### src/rtl/stopwatch_ctrl.sv
// rtl/stopwatch_ctrl.sv - stopwatch mode FSM and mm:ss sequencer driven by divider square-wave edges
// Optional lap-hold feature enabled by defining STOPWATCH_LAP_EN.
module stopwatch_ctrl #(
    parameter int SEC_MAX = 59,
    parameter int MIN_MAX = 59,
    parameter int W       = 6
) (
    input  logic         clk,
    input  logic         rst,
    input  logic         clk_1hz,
    input  logic         clk_2hz,
    input  logic         clk_blink,
    input  logic         btn_pause,
    input  logic         btn_lap,
    input  logic         sw_adj,
    input  logic         sw_sel,
    output logic [W-1:0] disp_min,
    output logic [W-1:0] disp_sec,
    output logic         running,
    output logic         in_adjust,
    output logic         blank_min,
    output logic         blank_sec,
    output logic         lap_active
);

    typedef enum logic [1:0] {
        PAUSED = 2'd0,
        RUN    = 2'd1,
        ADJUST = 2'd2
    } state_t;

    state_t       state;
    logic         resume_run;
    logic [W-1:0] min_cnt;
    logic [W-1:0] sec_cnt;
    logic         prev_1hz;
    logic         prev_2hz;
    logic         e1;
    logic         e2;
    logic         sec_at_max;
    logic         min_at_max;
    logic [W-1:0] show_min;
    logic [W-1:0] show_sec;

`ifdef STOPWATCH_LAP_EN
    logic         lap_q;
    logic [W-1:0] lap_min;
    logic [W-1:0] lap_sec;
`endif

    assign e1         = clk_1hz & ~prev_1hz;
    assign e2         = clk_2hz & ~prev_2hz;
    assign sec_at_max = (sec_cnt == W'(SEC_MAX));
    assign min_at_max = (min_cnt == W'(MIN_MAX));

`ifdef STOPWATCH_LAP_EN
    assign show_min = lap_q ? lap_min : min_cnt;
    assign show_sec = lap_q ? lap_sec : sec_cnt;
`else
    assign show_min = min_cnt;
    assign show_sec = sec_cnt;
`endif

    always_ff @(posedge clk) begin
        // Edge-detect history tracks the inputs even in reset, so a level
        // already high at release never looks like a fresh rise.
        prev_1hz <= clk_1hz;
        prev_2hz <= clk_2hz;

        if (rst) begin
            state      <= PAUSED;
            resume_run <= 1'b0;
            min_cnt    <= '0;
            sec_cnt    <= '0;
            disp_min   <= '0;
            disp_sec   <= '0;
            running    <= 1'b0;
            in_adjust  <= 1'b0;
            blank_min  <= 1'b0;
            blank_sec  <= 1'b0;
            lap_active <= 1'b0;
`ifdef STOPWATCH_LAP_EN
            lap_q      <= 1'b0;
            lap_min    <= '0;
            lap_sec    <= '0;
`endif
        end else begin
            disp_min  <= show_min;
            disp_sec  <= show_sec;
            running   <= (state == RUN);
            in_adjust <= (state == ADJUST);
            blank_min <= (state == ADJUST) && !sw_sel && clk_blink;
            blank_sec <= (state == ADJUST) && sw_sel && clk_blink;

            case (state)
                RUN: begin
                    if (e1) begin
                        if (sec_at_max) begin
                            sec_cnt <= '0;
                            min_cnt <= min_at_max ? '0 : min_cnt + 1'b1;
                        end else begin
                            sec_cnt <= sec_cnt + 1'b1;
                        end
                    end
                end
                ADJUST: begin
                    if (e2) begin
                        if (sw_sel)
                            sec_cnt <= sec_at_max ? '0 : sec_cnt + 1'b1;
                        else
                            min_cnt <= min_at_max ? '0 : min_cnt + 1'b1;
                    end
                end
                default: ;
            endcase

            case (state)
                PAUSED: begin
                    if (sw_adj) begin
                        resume_run <= 1'b0;
                        state      <= ADJUST;
                    end else if (btn_pause) begin
                        state <= RUN;
                    end
                end
                RUN: begin
                    if (sw_adj) begin
                        resume_run <= 1'b1;
                        state      <= ADJUST;
                    end else if (btn_pause) begin
                        state <= PAUSED;
                    end
                end
                ADJUST: begin
                    if (!sw_adj)
                        state <= resume_run ? RUN : PAUSED;
                end
                default: state <= PAUSED;
            endcase

`ifdef STOPWATCH_LAP_EN
            if (state != ADJUST && sw_adj) begin
                lap_q <= 1'b0;
            end else if (btn_lap) begin
                if (lap_q) begin
                    lap_q <= 1'b0;
                end else if (state == RUN) begin
                    lap_q   <= 1'b1;
                    lap_min <= min_cnt;
                    lap_sec <= sec_cnt;
                end
            end
            lap_active <= lap_q;
`else
            // btn_lap has no function without the lap feature.
            lap_active <= btn_lap & 1'b0;
`endif
        end
    end

endmodule

### config.mk
export PLATFORM = ihp-sg13g2
export DESIGN_NAME = stopwatch_ctrl
export DESIGN_NICKNAME = d
export VERILOG_FILES = /design/src/rtl/stopwatch_ctrl.sv
export SDC_FILE = /design/constraint.sdc
export NUM_CORES = 1
export LEC_CHECK = 0
export BUFFER_PORTS_ARGS = -buffer_cell sg13g2_buf_4
export CAP_MARGIN = 30
export CELL_PAD_IN_SITES_DETAIL_PLACEMENT = 1
export CELL_PAD_IN_SITES_GLOBAL_PLACEMENT = 2
export CORE_ASPECT_RATIO = 1.1
export CORE_UTILIZATION = 37
export CTS_CLUSTER_SIZE = 4
export DETAILED_ROUTE_END_ITERATION = 8
export PLACE_DENSITY = 0.89
export SLEW_MARGIN = 5
export SYNTH_ARGS = -nofsm -noshare
export SYNTH_HDL_FRONTEND = slang
export SYNTH_SLANG_ARGS = --single-unit
### constraint.sdc
create_clock -name clk -period 1.22 [get_ports clk]
set_input_delay 0 -clock clk [delete_from_list [all_inputs] [get_ports clk]]
set_output_delay 0 -clock clk [all_outputs]
set_load 0.02 [all_outputs]
==> metrics <==
outcome completed; Tmin final 1.13 ns; Routed Antenna Nets 0; Post-route DRC 0; Placed Cells 190; worst skew pair latency 0.22 ns; largest net degree at the start of global routing 9; htree depth 3; Seq/Total Area, Yosys 0.628; total track usage 0.0489; PwrDens 615 mW/mm²; Max Fclk 883 MHz; number of global-route vias before repair 1194; Rows 22; Detail Placement HPWL 3380 µm; Worst-Margin Slew 0.266 ns; TNS Setup 0 ns; CP required 1.33 ns; reg2reg end min_cnt[2]$_SDFFE_PP0P_; Ant. Diodes 0; final worst setup slack 0.0881 ns; Yosys top cell area share 0.628; overall power 0.00213 W; crit end category flip-flop; XOR/XNOR Fraction of Synth Area 0.00564; hold path depth 2; FILL cells 449; share of layout cells above drive strength 1 0.185; worst vdd ir 2.97 mV; max-fanout violation count 0; max-slew violations 0; CTS Buf Count 9; area growth from synthesis to layout 34.8%; Netlist cell types 30; DIE WIDTH 115 µm; dominant synthesized flop cell dfrbpq_1; initial DRC count 79; Compound-Gate Fraction of Synth Area 0.110; Fin Clk Skew 0.00398 ns; Initial Utilization 0.391; # Taps 0; Critical Path Start sec_cnt[4]$_SDFFE_PP0P_; global-route wire length before repair 7390 µm; Core Area 0.00659 mm²; Placer Congestion 0.467; die height 122 µm; final hold viol count 0; CTS tree done; Ports 26; Vias 1070; R2R Setup Slk 0.09 ns; Clock Tree Root buf_4; Final Core Density 0.526; Setup CP Type flip-flop to flip-flop; Yosys warning total 1; final setup vio count 0; GR Overflow Total 0; RSZ-0062 raised after global routing false; relative slew slack 0.894; Vias/cell 4.95; clock buffer depth 2; HP Start clk_1hz; mux contribution to synthesized area 0.0141; # Max-Cap Violations 0; reg2reg start sec_cnt[4]$_SDFFE_PP0P_; simple-gate share of the synthesized area 0.209; antenna violations before repair 0; Mapped Avg Cell Area 19.3 µm²; largest area contributor in the netlist dfrbpq_1; wire per inst 21.3 µm; DRT Wirelength 4600 µm; Crit path arrival time 1.24 ns; combinational family with the most area after synthesis simple AND/OR/NAND/NOR gates; Final #Nets 220; first drt pass iteration count 4; Non-Filler Instances 216; Endpoint, Worst Hold prev_1hz$_DFF_P_; Clock transition at path regs 0.04 ns; Yosys reg bits 33; largest cells by area after synthesis dfrbpq_1, nor2b_1, nor2_1; Place WS 0.0704 ns; Min-Delay Path Class input pin to flip-flop; Cell Area, Synth 0.00257 mm²; port buffer count 23; leakage 191 nW; Syn Inst Count 133; CP Max Fanout 6; final worst path period share 0.928; Clock Sinks 33; Worst R2R Path Depth 6; crit path launch type flip-flop; Die ar. 0.0140 mm²
[where the power goes]
| part | total [W] | internal [W] | switching, W |
|---|---|---|---|
| Clock | 0.000559 | 0.000287 | 0.000272 |
| Combinational | 0.0000890 | 0.0000439 | 0.0000451 |
| Sequential | 0.00148 | 0.00148 | 0.00000706 |
| Total | 0.00213 | 0.00181 | 0.000324 |
[cells in the final DEF (no fill, tap or decap), types with 3 or more instances in the layout]
master,netlist,final
nand3b_1,3,3
nor2_1,13,13
dfrbpq_1,33,32
nor2b_1,14,13
inv_1,6,13
nand2_1,7,7
o21ai_1,9,9
buf_4,1,32
nor3_1,3,3
buf_1,3,7
nand2b_1,5,5
tiehi,1,33
a21o_1,5,5
a21oi_1,8,8
dlygate4sd3_1,0,8
[worst max-delay path by stage]
stage                                          to  depth (start not counted)  slack, ns
after floorplan           min_cnt[5]$_SDFFE_PP0P_                          5       0.22
after global placement    min_cnt[5]$_SDFFE_PP0P_                          5       0.11
after global routing      min_cnt[5]$_SDFFE_PP0P_                          6      0.003
after detailed placement  min_cnt[5]$_SDFFE_PP0P_                          5       0.07
after CTS                 min_cnt[2]$_SDFFE_PP0P_                          5       0.05
final                     min_cnt[2]$_SDFFE_PP0P_                          6       0.09
[worst max-delay path: stages (launching register included)]
cell	delay (ns)
dfrbpq_1	0.23
nand3_1	0.16
nor4_2	0.15
o21ai_1	0.10
buf_2	0.12
nor4_1	0.15
a21o_1	0.10
[final cells by class]
type / count / area [µm²] / area share
Sequential cell: 33 / 1620 / 0.467
Multi-Input combinational cell: 88 / 876 / 0.253
Timing Repair Buffer: 39 / 524 / 0.151
Tie cell: 34 / 247 / 0.0712
Clock buffer: 9 / 131 / 0.0377
Clock inverter: 7 / 38.1 / 0.0110
Inverter: 6 / 32.7 / 0.00942
[state kept, by name (all words and copies together), names as in the netlist, 2 cells and up]
| register | cells |
|---|---|
| disp_min | 6 |
| disp_sec | 6 |
| min_cnt | 6 |
| sec_cnt | 6 |
| state | 2 |
[synthesized netlist by cell type (2+ instances only)]
master and n:
nand2_1 7, nand3_1 2, nor2b_1 14, o21ai_1 9, nor3_1 3, nand4_1 2, buf_1 3, nor2_1 13
nand2b_1 5, a221oi_1 2, a21o_1 5, a21oi_1 8, or3_1 2, nand3b_1 3, dfrbpq_1 33, a22oi_1 2
inv_1 6, mux2_1 2
[metrics by stage]
stage	cell area [µm²]	hold slack, ns
detailed placement	3150	0.0974
CTS	3450	0.234
global placement	3150	0.0961
global route	3470	0.222
floorplan	2810	0.0322
finish	3470	0.246
[what timing repair did]
| action | 4_1_cts | 5_1_grt |
|---|---|---|
| hold buffers | 8 | 0 |
| endpoints found under the setup margin | 0 | 7 |
| resized for setup | 0 | 2 |
| hold endpoints to repair | 8 | 0 |
| setup buffers | 0 | 2 |
[per-layer routing]
metal   wire length, µm  GRT usage  vias to the layer above
Metal4               11          0                        0
Metal5                0          0                        -
Metal1                -          -                      604
Metal3             1690     0.0681                        4
Metal2             2910      0.133                      462
[cells by family (layout without fill, tap and decap cells)]
| group | after synthesis | in the layout |
|---|---|---|
| flip-flops | 33 | 33 |
| multiplexers | 2 | 2 |
| AO/OA/AOI/OAI | 27 | 27 |
| XOR/XNOR | 1 | 1 |
| other | 2 | 34 |
| buffers and inverters | 10 | 61 |
| AND/OR/NAND/NOR | 58 | 58 |
Note: power is estimated with default switching activity, not from simulation.
